`src/rtl/instr_fetch_stage_if.sv`:
```
// Fetch stage bus: pipeline control in, ROM address/data, IF/ID and trap outputs out.
// Latency: pure wiring bundle, no storage.
// Backpressure: stall/flush arrive as levels from decode/execute; no handshake.
//
// Signals:
//   stall, flush                    hazard hold / IF/ID invalidate from decode/execute
//   redirect_valid/target/is_jr     branch or jump redirect request
//   irq, exc                        level interrupt request, undefined-instruction exception
//   rom_addr / rom_data             word address to ROM, combinational instruction back
//   pc                              current program counter
//   if_id_instr/pc_plus4/valid      IF/ID pipeline register contents
//   trap_epc, trap_taken            trap return address and one-cycle accept pulse
// Modports: master = pipeline/ROM side driving requests, slave = the fetch stage.
interface instr_fetch_stage_if;
  logic        stall;
  logic        flush;
  logic        redirect_valid;
  logic [31:0] redirect_target;
  logic        redirect_is_jr;
  logic        irq;
  logic        exc;
  logic [31:0] rom_addr;
  logic [31:0] rom_data;
  logic [31:0] pc;
  logic [31:0] if_id_instr;
  logic [31:0] if_id_pc_plus4;
  logic        if_id_valid;
  logic [31:0] trap_epc;
  logic        trap_taken;

  modport slave (
    input  stall, flush, redirect_valid, redirect_target, redirect_is_jr,
    input  irq, exc, rom_data,
    output rom_addr, pc, if_id_instr, if_id_pc_plus4, if_id_valid,
    output trap_epc, trap_taken
  );

  modport master (
    output stall, flush, redirect_valid, redirect_target, redirect_is_jr,
    output irq, exc, rom_data,
    input  rom_addr, pc, if_id_instr, if_id_pc_plus4, if_id_valid,
    input  trap_epc, trap_taken
  );
endinterface

```
`src/rtl/instr_fetch_stage.sv`:
```
// Instruction fetch: owns the PC, addresses the ROM, captures the instruction into IF/ID.
// Latency: rom_data for pc lands in if_id_instr one edge later; one fetch per cycle.
// Backpressure: stall holds PC and IF/ID; traps override stall and flush.
//
// Ports:
//   clk    rising-edge clock
//   reset  asynchronous active-low reset
//   bus    instr_fetch_stage_if.slave (control in, ROM address/data, IF/ID and trap out)
// PC[31] is the kernel-mode bit; interrupts are masked while it is set.
module instr_fetch_stage #(
  parameter logic [31:0] RESET_PC   = 32'h8000_0000,
  parameter logic [31:0] IRQ_VECTOR = 32'h8000_0004,
  parameter logic [31:0] EXC_VECTOR = 32'h8000_0008
) (
  input  logic                 clk,
  input  logic                 reset,
  instr_fetch_stage_if.slave   bus
);

  logic [31:0] r_pc;
  logic [31:0] r_if_id_instr;
  logic [31:0] r_if_id_pc_plus4;
  logic        r_if_id_valid;
  logic [31:0] r_trap_epc;
  logic        r_trap_taken;

  logic [31:0] w_pc_plus4;
  logic [31:0] w_redirect_pc;
  logic        w_irq_take;
  logic        w_trap;

  always_comb begin
    // The mode bit never takes a carry: the address space wraps within bits 30:0.
    w_pc_plus4    = {r_pc[31], r_pc[30:0] + 31'd4};
    // Only jr/jalr may change privilege; other redirects keep the current mode.
    w_redirect_pc = bus.redirect_is_jr ? bus.redirect_target
                                       : {r_pc[31], bus.redirect_target[30:0]};
    w_irq_take    = bus.irq & ~r_pc[31];
    w_trap        = bus.exc | w_irq_take;
  end

  always_ff @(posedge clk or negedge reset) begin
    if (!reset) begin
      r_pc             <= RESET_PC;
      r_if_id_instr    <= 32'd0;
      r_if_id_pc_plus4 <= 32'd0;
      r_if_id_valid    <= 1'b0;
      r_trap_epc       <= 32'd0;
      r_trap_taken     <= 1'b0;
    end else begin
      r_trap_taken <= w_trap;
      if (bus.exc) begin
        // Faulting instruction sits in IF/ID; return past it.
        r_pc          <= EXC_VECTOR;
        r_trap_epc    <= r_if_id_pc_plus4;
        r_if_id_valid <= 1'b0;
      end else if (w_irq_take) begin
        // The instruction at pc was never fetched, so it is re-executed on return.
        r_pc          <= IRQ_VECTOR;
        r_trap_epc    <= r_pc;
        r_if_id_valid <= 1'b0;
      end else begin
        if (bus.redirect_valid) begin
          r_pc <= w_redirect_pc;
        end else if (!bus.stall) begin
          r_pc <= w_pc_plus4;
        end

        if (bus.flush) begin
          r_if_id_valid <= 1'b0;
          if (!bus.stall) begin
            r_if_id_instr <= 32'd0;
          end
        end else if (!bus.stall) begin
          // Redirect still captures the current word (delay slot); decode squashes via flush.
          r_if_id_instr    <= bus.rom_data;
          r_if_id_pc_plus4 <= w_pc_plus4;
          r_if_id_valid    <= 1'b1;
        end
      end
    end
  end

  assign bus.rom_addr       = r_pc;
  assign bus.pc             = r_pc;
  assign bus.if_id_instr    = r_if_id_instr;
  assign bus.if_id_pc_plus4 = r_if_id_pc_plus4;
  assign bus.if_id_valid    = r_if_id_valid;
  assign bus.trap_epc       = r_trap_epc;
  assign bus.trap_taken     = r_trap_taken;

endmodule

```
`src/flat_wrapper.sv`:
```
// flat-port wrapper written by rule: the top's interface ports become plain ports
module instr_fetch_stage_flat 
#(
  parameter logic [31:0] RESET_PC   = 32'h8000_0000,
  parameter logic [31:0] IRQ_VECTOR = 32'h8000_0004,
  parameter logic [31:0] EXC_VECTOR = 32'h8000_0008
)
  (clk, reset, bus_stall, bus_flush, bus_redirect_valid, bus_redirect_target, bus_redirect_is_jr, bus_irq, bus_exc, bus_rom_data, bus_rom_addr, bus_pc, bus_if_id_instr, bus_if_id_pc_plus4, bus_if_id_valid, bus_trap_epc, bus_trap_taken);
  instr_fetch_stage_if bus_i ();
  input  logic clk;
  input  logic reset;
  input wire logic [$bits(bus_i.stall)-1:0] bus_stall;
  input wire logic [$bits(bus_i.flush)-1:0] bus_flush;
  input wire logic [$bits(bus_i.redirect_valid)-1:0] bus_redirect_valid;
  input wire logic [$bits(bus_i.redirect_target)-1:0] bus_redirect_target;
  input wire logic [$bits(bus_i.redirect_is_jr)-1:0] bus_redirect_is_jr;
  input wire logic [$bits(bus_i.irq)-1:0] bus_irq;
  input wire logic [$bits(bus_i.exc)-1:0] bus_exc;
  input wire logic [$bits(bus_i.rom_data)-1:0] bus_rom_data;
  output wire logic [$bits(bus_i.rom_addr)-1:0] bus_rom_addr;
  output wire logic [$bits(bus_i.pc)-1:0] bus_pc;
  output wire logic [$bits(bus_i.if_id_instr)-1:0] bus_if_id_instr;
  output wire logic [$bits(bus_i.if_id_pc_plus4)-1:0] bus_if_id_pc_plus4;
  output wire logic [$bits(bus_i.if_id_valid)-1:0] bus_if_id_valid;
  output wire logic [$bits(bus_i.trap_epc)-1:0] bus_trap_epc;
  output wire logic [$bits(bus_i.trap_taken)-1:0] bus_trap_taken;
  assign bus_i.stall = bus_stall;
  assign bus_i.flush = bus_flush;
  assign bus_i.redirect_valid = bus_redirect_valid;
  assign bus_i.redirect_target = bus_redirect_target;
  assign bus_i.redirect_is_jr = bus_redirect_is_jr;
  assign bus_i.irq = bus_irq;
  assign bus_i.exc = bus_exc;
  assign bus_i.rom_data = bus_rom_data;
  assign bus_rom_addr = bus_i.rom_addr;
  assign bus_pc = bus_i.pc;
  assign bus_if_id_instr = bus_i.if_id_instr;
  assign bus_if_id_pc_plus4 = bus_i.if_id_pc_plus4;
  assign bus_if_id_valid = bus_i.if_id_valid;
  assign bus_trap_epc = bus_i.trap_epc;
  assign bus_trap_taken = bus_i.trap_taken;
  instr_fetch_stage #(.RESET_PC(RESET_PC), .IRQ_VECTOR(IRQ_VECTOR), .EXC_VECTOR(EXC_VECTOR)) u_core (.clk(clk), .reset(reset), .bus(bus_i));
endmodule
```
`config.mk`:
```
export PLATFORM = asap7
export DESIGN_NAME = instr_fetch_stage_flat
export DESIGN_NICKNAME = d
export VERILOG_FILES = /design/src/rtl/instr_fetch_stage_if.sv /design/src/rtl/instr_fetch_stage.sv /design/src/flat_wrapper.sv
export SDC_FILE = /design/constraint.sdc
export NUM_CORES = 1
export LEC_CHECK = 0
export BUFFER_PORTS_ARGS = -buffer_cell BUFx4_ASAP7_75t_R
export CAP_MARGIN = 20
export CORE_MARGIN = 1
export CORE_UTILIZATION = 53
export CORNER = TC
export DETAILED_ROUTE_END_ITERATION = 12
export PLACE_DENSITY = 0.79
export RECOVER_POWER = 100
export SYNTH_ARGS = -nofsm -noshare
export SYNTH_HDL_FRONTEND = slang
export SYNTH_SLANG_ARGS = --single-unit
```
`constraint.sdc`:
```
# times in ps, capacitances in fF
create_clock -name clk -period 800 [get_ports clk]
set_input_delay 160 -clock clk [delete_from_list [all_inputs] [get_ports clk]]
set_output_delay 160 -clock clk [all_outputs]
set_load 5 [all_outputs]
```
==> results.sh, run 1 <==
export IMPL_cts_clk_slew_worst_paths_ps=15
export IMPL_yosysTopAreaCellShare=0.493
export IMPL_cp_cell_sequence="BUFx2 -> AOI21x1 -> AND3x1 -> BUFx2 -> AND3x1 -> AO21x1"
export IMPL_relSlewSlack=-0.104
export IMPL_drc=0
export IMPL_grt_pass1_vias=7222
export IMPL_violations="slew limit"
export IMPL_port_buffers=233
export IMPL_grt_start_max_net_pins=79
export IMPL_netlist_instances=720
export IMPL_crit_type="input pin to flip-flop"
export IMPL_tightestPinTransition_ps=353
export IMPL_cts_made_buffers=17
export IMPL_wl_m2_um=803
export IMPL_nets=1095
export IMPL_cts_resized=0
export IMPL_dp_cells=1104
export IMPL_max_freq_mhz=1930
export IMPL_cp_buffers_inverters=2
export IMPL_synth_distinct_cells=31
export IMPL_setup_worst_path_end_class="flip-flop"
export IMPL_clk_latency_ps=83
export IMPL_grt_pass1_wl_um=3780
export IMPL_die_area_um2=247
export IMPL_layout_setup_ws_ps=281
export IMPL_viasPerCell=7.14
export IMPL_gp_congestion=0.558
export IMPL_rows=50
export IMPL_clockBufferDepth=2
export IMPL_wl_m4_um=370
export IMPL_ys_seq_elements=130
export IMPL_post_place_ws_ps=289
export IMPL_cp_slowest_stage_delay_ps=102
export IMPL_r2r_slack_ps=368
export IMPL_start_kind="input pin"
export IMPL_power_density_nw_per_um2=4290
export IMPL_vias=8109
export IMPL_slew_violations=79
export IMPL_ys_flop_type="DFFASRHQNx1"
export IMPL_async_flop_share=1.00
export IMPL_hpwl_um=1740
export IMPL_status="finished, violations left"
export IMPL_rsz0062_at_grt="false"
export IMPL_ys_seq_area_frac=0.493
export IMPL_hold_slack_ps=59.8
export IMPL_diodes=0
export IMPL_drive_above_1_share=0.361
export IMPL_clock_skew_ps=4.72
export IMPL_dr_wl_m3_um=1140
export IMPL_crit_arrival_ps=576
export IMPL_hold_buffers=0
export IMPL_yosys_warnings=1
export IMPL_wl_um=2450
export IMPL_ant_nets=0
export IMPL_final_setup_tns_ps=0
export IMPL_netlist_area_um2=99.9
export IMPL_grtUsageTotal=0.120
export IMPL_instances_no_fill=1136
export IMPL_cts_sinks=130
export IMPL_ios=234
export IMPL_die_y_um=15.7
export IMPL_cpMaxStageDelayCell="BUFx2"
export IMPL_htree_levels=4
export IMPL_routedWlPerCell_um=2.16
export IMPL_synth_area_top_cells="DFFASRHQNx1, INVx1, BUFx2"
export IMPL_die_w_um=15.7
export IMPL_syn_area_per_cell_um2=0.139
export IMPL_final_common_cell="BUFx4"
export IMPL_ir_drop_v=0.00148
export IMPL_fin_crit_sh=0.649
export IMPL_drv_cap=0
export IMPL_final_cell_mix="BUFx4, INVx1, DFFASRHQNx1, TIEHIx1, AO21x1"
export IMPL_grt_overflow=0
export IMPL_root_buffer="BUFx4"
export IMPL_worstPathMaxFanout=43
export IMPL_cts_tree="done"
export IMPL_areaGrowthSynthToFinish_pct=31.9
export IMPL_hold_class="flip-flop to flip-flop"
export IMPL_postCtsSetupBuffers=0
export IMPL_maxUsedRoutingLayer="M5"
export IMPL_min_period_ps=519
export IMPL_setup_violations=0
export IMPL_power_mw=0.566
export IMPL_final_hold_viol_count=0
export IMPL_drtIter0Drc=168
export IMPL_first_pass_iters=4
export IMPL_core_area_um2=184
export IMPL_p_leak_nw=104
export IMPL_crit_family="buffers and inverters"
export IMPL_start_util=0.542
export IMPL_cp_required_ps=857
export IMPL_synth_area_leader_cell="DFFASRHQNx1"
## area by class of cell
type                       count  area, um2
timing repair buffer         236       24.0
fill                         960       52.6
clock inverter                 9      0.816
sequential                   130       49.3
multi-input combinational    368       38.5
inverter                     140       6.12
clock buffer                  23       4.51
tap                          100       2.92
tie                          130       5.69
## layer usage
metal	vias to the layer above	track usage
M4	154	0.0461
M2	4367	0.274
M5	0	0.0448
M6	0	0
M1	2867	-
M3	721	0.227
M7	-	0
## metrics by stage
stage          utilization  cell area (um2)
3_5_place_dp         0.687              127
5_1_grt              0.715              132
3_3_place_gp         0.687              127
4_1_cts              0.716              132
6_report             0.715              132
2_1_floorplan            -              106
## synth_stat cells (2+ instances only)
library cell  count
AND2x2           20
AND3x1           20
AND5x1            2
AO21x1           66
AO221x1           3
AO222x2           8
AO22x1           36
AO32x1           19
AOI21x1           5
BUFx2            80
DFFASRHQNx1     130
INVx1           140
NAND2x1          52
NOR2x1            6
NOR3x1            4
OA211x2          41
OA21x2           14
OAI21x1           7
OR2x2            11
OR3x1            25
OR4x1            12
OR5x1             3
XNOR2x2           8
## where the power goes
| part | switching (mW) | internal [mW] | leakage, nW |
|---|---|---|---|
| combinational | 0.101 | 0.0803 | 75.5 |
| clock | 0.0824 | 0.121 | 7.64 |
| sequential | 0.0142 | 0.167 | 20.6 |
| total | 0.197 | 0.368 | 104 |
## state kept, by name, indices dropped and copies added (netlist names)
signal	flops
u_core.bus.if_id_instr	32
u_core.bus.pc	32
u_core.bus.trap_taken	1
u_core.bus.trap_epc	32
u_core.bus.if_id_valid	1
u_core.bus.if_id_pc_plus4	32
## cell families after synthesis
logic type             synth area share
AND/OR/NAND/NOR                   0.144
buffers and inverters             0.121
AO/OA/AOI/OAI                     0.227
flip-flops                        0.493
other                          0.000438
XOR/XNOR                         0.0144
## worst register-to-register path, stage delays in order, from the launching register on
cell	delay (ps)
DFFASRHQNx1	83
AOI21x1	48
AND3x1	100
BUFx2	104
AND3x1	59
AO21x1	17
## final timing paths
path                                                           startpoint  cells past startpoint                                        end
worst max-delay path                                              bus_exc                      6   u_core.bus.if_id_pc_plus4[4]$_DFFE_PN0P_
worst min-delay path            u_core.bus.if_id_pc_plus4[19]$_DFFE_PN0P_                      1  u_core.bus.if_id_pc_plus4[19]$_DFFE_PN0P_
worst max register to register              u_core.bus.pc[31]$_DFFE_PN1P_                      5   u_core.bus.if_id_pc_plus4[4]$_DFFE_PN0P_
worst min register to register  u_core.bus.if_id_pc_plus4[19]$_DFFE_PN0P_                      1  u_core.bus.if_id_pc_plus4[19]$_DFFE_PN0P_
max in group asynchronous                                           reset                      2   u_core.bus.if_id_pc_plus4[4]$_DFFE_PN0P_
min in group asynchronous                                           reset                      1  u_core.bus.if_id_pc_plus4[24]$_DFFE_PN0P_
No activity file was read; power rests on OpenSTA's default activity.
==> inputs of run 2 (changes only) <==
==> constraint.sdc (replaced) <==
# times in ps, capacitances in fF
create_clock -name clk -period 490 [get_ports clk]
set_input_delay 98 -clock clk [delete_from_list [all_inputs] [get_ports clk]]
set_output_delay 98 -clock clk [all_outputs]
set_load 5 [all_outputs]
==> run 2 against run 1 <==
  * The run still ends with slew limit unresolved
  * Non-clock buffer count grew 3
  * Flip-flop and latch count is the same
  * Via count shrank 0.46%
  * Final area barely moved
  * Sequential power is 64% higher
  * Die area unchanged
  * Worst hold slack got worse by 19 ps
  * Clock power increased by 55%
  * Combinational power grew 64%
  * Clock skew rose by 0.63 ps
  * First-iteration DRC count rose by 49%
  * Global-route usage is 0.051 points higher
==> results.sh, run 2 (same netlist as run 1, synthesis figures left out) <==
export IMPL_core_area_um2=184
export IMPL_hold_buffers=0
export IMPL_tightestPinTransition_ps=343
export IMPL_die_y_um=15.7
export IMPL_ant_nets=0
export IMPL_status="finished, violations left"
export IMPL_final_common_cell="BUFx4"
export IMPL_cts_tree="done"
export IMPL_relSlewSlack=-0.0706
export IMPL_fin_crit_sh=0.785
export IMPL_p_leak_nw=103
export IMPL_worstPathMaxFanout=66
export IMPL_rows=50
export IMPL_setup_worst_path_end_class="flip-flop"
export IMPL_grt_overflow=0
export IMPL_power_density_nw_per_um2=6870
export IMPL_post_route_util=0.715
export IMPL_first_pass_iters=4
export IMPL_max_freq_mhz=2600
export IMPL_drtIter0Drc=250
export IMPL_crit_arrival_ps=447
export IMPL_cp_required_ps=552
export IMPL_ios=234
export IMPL_final_cell_mix="BUFx4, INVx1, DFFASRHQNx1, TIEHIx1, AO21x1"
export IMPL_root_buffer="BUFx4"
export IMPL_gp_congestion=0.560
export IMPL_cts_made_buffers=17
export IMPL_hold_class="input pin to flip-flop"
export IMPL_clk_latency_ps=84
export IMPL_areaGrowthSynthToFinish_pct=31.9
export IMPL_grt_start_max_net_pins=67
export IMPL_endpoint="u_core.bus.trap_epc[15]$_DFFE_PN0P_"
export IMPL_crit_type="flip-flop to flip-flop"
export IMPL_final_setup_tns_ps=0
export IMPL_postCtsSetupBuffers=0
export IMPL_routedWlPerCell_um=2.14
export IMPL_hpwl_um=1750
export IMPL_viasPerCell=7.09
export IMPL_die_w_um=15.7
export IMPL_r2r_slack_ps=106
export IMPL_setup_violations=0
export IMPL_min_period_ps=384
export IMPL_cts_resized=0
export IMPL_clock_skew_ps=5.35
export IMPL_reg2reg_depth=4
export IMPL_wl_um=2440
export IMPL_port_buffers=233
export IMPL_htree_levels=4
export IMPL_crit_start="u_core.bus.pc[31]$_DFFE_PN1P_"
export IMPL_drv_cap=0
export IMPL_grt_pass1_vias=7308
export IMPL_cts_sinks=130
export IMPL_final_hold_viol_count=0
export IMPL_grt_pass1_wl_um=3810
export IMPL_die_area_um2=247
export IMPL_rsz0062_at_grt="false"
export IMPL_nets=1098
export IMPL_slew_violations=39
export IMPL_diodes=0
export IMPL_clockBufferDepth=2
export IMPL_drive_above_1_share=0.362
export IMPL_hold_slack_ps=40.6
export IMPL_post_place_ws_ps=70.2
export IMPL_timing_rr_end="u_core.bus.trap_epc[15]$_DFFE_PN0P_"
export IMPL_start_util=0.542
export IMPL_drc=0
export IMPL_cts_clk_slew_worst_paths_ps=16
export IMPL_ir_drop_v=0.00238
export IMPL_vias=8072
export IMPL_r2r_start="u_core.bus.pc[31]$_DFFE_PN1P_"
export IMPL_start_kind="flip-flop"
export IMPL_min_delay_path_depth=2
export IMPL_violations="slew limit"
export IMPL_layout_setup_ws_ps=106
export IMPL_grtUsageTotal=0.120
## run 2: cell types whose count changed in the layout (fill, tap and decap cells not counted), sizes merged
cell	previous run	this run
BUF	259	261
CKINVDC	0	1
## run 2: per-layer routing
metal	track usage	vias up	routed length (um)
M1	-	2873	-
M2	0.281	4322	834
M3	0.219	719	1110
M4	0.0476	158	347
M5	0.0495	0	155
M6	0	0	0
M7	0	-	0
## run 2: critical path, cell delays in order, from the launching register on
cell and delay, ps:
DFFASRHQNx1 83, NAND2x1 25, BUFx2 114, OA211x2 66, AO21x1 19
## run 2: final cells by class
cell class	instances	area, um2
inverter	140	6.12
clock buffer	22	4.07
fill	975	52.6
tie	130	5.69
tap	100	2.92
multi-input combinational	368	38.5
sequential	130	49.3
clock inverter	10	1.11
timing repair buffer	239	24.2
## run 2: worst min path at each step
stage / start / to
after floorplan: u_core.bus.if_id_pc_plus4[19]$_DFFE_PN0P_ / u_core.bus.if_id_pc_plus4[19]$_DFFE_PN0P_
after global placement: u_core.bus.if_id_pc_plus4[19]$_DFFE_PN0P_ / u_core.bus.if_id_pc_plus4[19]$_DFFE_PN0P_
after detailed placement: u_core.bus.if_id_pc_plus4[19]$_DFFE_PN0P_ / u_core.bus.if_id_pc_plus4[19]$_DFFE_PN0P_
after CTS: reset / u_core.bus.trap_epc[23]$_DFFE_PN0P_
after global routing: bus_rom_data[8] / u_core.bus.if_id_instr[8]$_DFFE_PN0P_
final: bus_rom_data[17] / u_core.bus.if_id_instr[17]$_DFFE_PN0P_
## run 2: stage by stage
stage	total power, mW	cells	area [um2]
2_1_floorplan	0.492	849	106
3_3_place_gp	0.595	1107	127
3_5_place_dp	0.596	1107	127
4_1_cts	0.908	1139	132
5_1_grt	0.931	1139	132
6_report	0.906	1139	132
## run 2: report_power, final
part / leakage, nW / total, mW / switching [mW] / internal, mW
clock network: 7.01 / 0.314 / 0.135 / 0.178
registers: 20.6 / 0.296 / 0.0230 / 0.273
logic: 75.8 / 0.296 / 0.164 / 0.132
==> inputs of run 3 (changes only) <==
--- a/config.mk
+++ b/config.mk
@@ -5,13 +5,14 @@
 export SDC_FILE = /design/constraint.sdc
 export NUM_CORES = 1
 export LEC_CHECK = 0
+export ABC_AREA = 1
 export BUFFER_PORTS_ARGS = -buffer_cell BUFx4_ASAP7_75t_R
 export CAP_MARGIN = 20
 export CORE_MARGIN = 1
-export CORE_UTILIZATION = 53
+export CORE_UTILIZATION = 49
 export CORNER = TC
 export DETAILED_ROUTE_END_ITERATION = 12
-export PLACE_DENSITY = 0.79
+export PLACE_DENSITY = 0.76
 export RECOVER_POWER = 100
 export SYNTH_ARGS = -nofsm -noshare
 export SYNTH_HDL_FRONTEND = slang
==> constraint.sdc (replaced) <==
# times in ps, capacitances in fF
create_clock -name clk -period 330 [get_ports clk]
set_input_delay 66 -clock clk [delete_from_list [all_inputs] [get_ports clk]]
set_output_delay 66 -clock clk [all_outputs]
set_load 5 [all_outputs]
==> run 3 against run 2 <==
  * The flow now finishes without violations
  * Synthesized cell count rose by 12%
  * Clock skew rose by 1.2 ps
  * Die area rose by 17%
  * Register-to-register slack got worse by 94 ps
  * Synthesized area rose by 10%
  * Setup slack got worse by 94 ps
  * First-iteration DRC count fell by 38%
  * Clock-buffer cell count fell by 5
  * Sequential power rose by 63%
  * Via count rose by 3.5%
  * Global-route usage fell by 0.86 points
  * Worst hold slack got worse by 34 ps
==> results.sh, run 3 <==
export IMPL_status="complete, no violations"
export IMPL_yosysTopAreaCellShare=0.448
export IMPL_diodes=0
export IMPL_worstPathMaxFanout=84
export IMPL_netlist_instances=808
export IMPL_start_kind="flip-flop"
export IMPL_post_place_ws_ps=23.6
export IMPL_cts_tree="done"
export IMPL_ys_flop_type="DFFASRHQNx1"
export IMPL_drv_cap=0
export IMPL_cts_sinks=130
export IMPL_syn_area_per_cell_um2=0.136
export IMPL_hold_class="input pin to flip-flop"
export IMPL_drc=0
export IMPL_m3_usage=0.216
export IMPL_final_hold_viol_count=0
export IMPL_viasPerCell=6.64
export IMPL_power_density_nw_per_um2=10500
export IMPL_setup_violations=0
export IMPL_rows=55
export IMPL_grt_pass1_vias=7714
export IMPL_cts_clk_slew_worst_paths_ps=19
export IMPL_wl_um=2640
export IMPL_start_util=0.495
export IMPL_use_m2=0.259
export IMPL_gp_congestion=0.561
export IMPL_place_area_um2=139
export IMPL_nets=1207
export IMPL_hpwl_um=2000
export IMPL_drive_above_1_share=0.317
export IMPL_port_buffers=233
export IMPL_slew_violations=0
export IMPL_ys_seq_area_frac=0.448
export IMPL_synth_area_leader_cell="DFFASRHQNx1"
export IMPL_grtUsageTotal=0.112
export IMPL_yosys_warnings=1
export IMPL_layout_setup_ws_ps=12.0
export IMPL_ant_nets=0
export IMPL_synth_distinct_cells=31
export IMPL_final_cell_mix="BUFx4, INVx1, DFFASRHQNx1, TIEHIx1, NOR2x1"
export IMPL_cp_required_ps=392
export IMPL_clockBufferDepth=2
export IMPL_multi_input_area_um2=47.6
export IMPL_max_freq_mhz=3140
export IMPL_grt_start_max_net_pins=85
export IMPL_post_route_util=0.652
export IMPL_postCtsSetupBuffers=0
export IMPL_htree_levels=4
export IMPL_synth_area_top_cells="DFFASRHQNx1, NOR2x1, NAND2x1"
export IMPL_async_flop_share=1.00
export IMPL_top_usage_layer="M2"
export IMPL_instances_no_fill=1258
export IMPL_root_buffer="BUFx4"
export IMPL_min_period_ps=318
export IMPL_ys_seq_elements=130
export IMPL_ios=234
export IMPL_seqCellArea_um2=49.3
export IMPL_clk_latency_ps=85
export IMPL_crit_type="flip-flop to flip-flop"
export IMPL_clock_skew_ps=6.56
export IMPL_routedWlPerCell_um=2.10
export IMPL_fin_crit_sh=0.964
export IMPL_grt_pass1_wl_um=4040
export IMPL_die_y_um=17.0
export IMPL_vias=8355
export IMPL_setup_worst_path_end_class="flip-flop"
export IMPL_die_w_um=17.0
export IMPL_dp_cells=1225
export IMPL_relSlewSlack=0.0737
export IMPL_grt_overflow=0
export IMPL_yosysMostFrequentCell="INVx1"
export IMPL_drtIter0Drc=156
export IMPL_p_leak_nw=104
export IMPL_synth_common_cells="INVx1, DFFASRHQNx1, NOR2x1"
export IMPL_use_m4=0.0384
export IMPL_fillers=1241
export IMPL_design_area_um2=145
export IMPL_crit_arrival_ps=380
export IMPL_tightestPinTransition_ps=296
export IMPL_ir_drop_v=0.00472
export IMPL_final_common_cell="BUFx4"
export IMPL_die_area_um2=289
export IMPL_cts_made_buffers=17
export IMPL_netlist_area_um2=110
export IMPL_first_pass_iters=4
export IMPL_rsz0062_at_grt="false"
export IMPL_core_area_um2=222
export IMPL_final_setup_tns_ps=0
export IMPL_areaGrowthSynthToFinish_pct=31.6
[run 3: changes by cell type after synthesis, moves of 16 or more]
| cell | before | now |
|---|---|---|
| AND3x1 | 20 | 3 |
| OR3x1 | 25 | 7 |
| AOI21x1 | 5 | 64 |
| AO32x1 | 19 | 0 |
| BUFx3 | 0 | 16 |
| NOR2x1 | 6 | 97 |
| BUFx2 | 80 | 60 |
| NAND2x1 | 52 | 86 |
[run 3: logic make-up (layout without fill, tap and decap cells)]
kind of cell / count (synthesis) / in the layout / share of synthesized area
buf+inv: 229 / 440 / 0.118
flops: 130 / 130 / 0.448
xor+xnor: 14 / 14 / 0.0205
simple gates: 226 / 226 / 0.196
other cells: 1 / 130 / 0.000397
compound gates: 208 / 208 / 0.217
[run 3: cell type report]
cell class | count | share of cell area
clock buffers | 17 | 0.0233
clock inverters | 15 | 0.0202
inverters | 148 | 0.0453
multi-input cells | 448 | 0.328
flip-flops and latches | 130 | 0.340
well taps | 110 | 0.0221
tie cells | 130 | 0.0393
repair buffers | 260 | 0.181
[run 3: final timing paths]
kind | cells past startpoint | slack [ps] | from | to
hold / removal | 2 | 6 | bus_rom_data[15] | u_core.bus.if_id_instr[15]$_DFFE_PN0P_
hold reg to reg | 1 | 59 | u_core.bus.if_id_pc_plus4[30]$_DFFE_PN0P_ | u_core.bus.if_id_pc_plus4[30]$_DFFE_PN0P_
setup / recovery | 7 | 12 | u_core.bus.pc[31]$_DFFE_PN1P_ | u_core.bus.if_id_pc_plus4[22]$_DFFE_PN0P_
min in group asynchronous | 2 | 37 | reset | u_core.bus.trap_epc[2]$_DFFE_PN0P_
setup reg to reg | 7 | 12 | u_core.bus.pc[31]$_DFFE_PN1P_ | u_core.bus.if_id_pc_plus4[22]$_DFFE_PN0P_
max in group asynchronous | 3 | 130 | reset | u_core.bus.pc[29]$_DFFE_PN0P_
[run 3: metal layers]
layer / up-vias / routed length (um)
M1: 3039 / -
M2: 4543 / 941
M3: 629 / 1230
M4: 142 / 331
M5: 2 / 133
M6: 0 / 0
M7: - / 0
[run 3: timing repair]
item	4_1_cts	5_1_grt
resized for setup	0	1
endpoints found under the setup margin	0	2
hold endpoints to repair	0	2
hold buffers	0	1
[run 3: stage by stage]
step	total power, mW	hold slack (ps)
after floorplan	0.857	39.3
after global placement	1.05	58.1
after detailed placement	1.05	58.3
after CTS	1.53	4.74
after global routing	1.56	0.562
final	1.52	6.29
[run 3: critical path: stages (launching register included)]
cell and delay, ps:
DFFASRHQNx1 76, NAND2x2 29, AND2x4 39, NAND2x1 24
NOR2x2 16, BUFx10 46, NOR2x1 28, AOI21x1 17
[run 3: where the power goes]
group	leakage (nW)	internal, mW	switching [mW]
clock network	7.22	0.243	0.239
registers	21.5	0.442	0.0406
logic	75.1	0.230	0.324
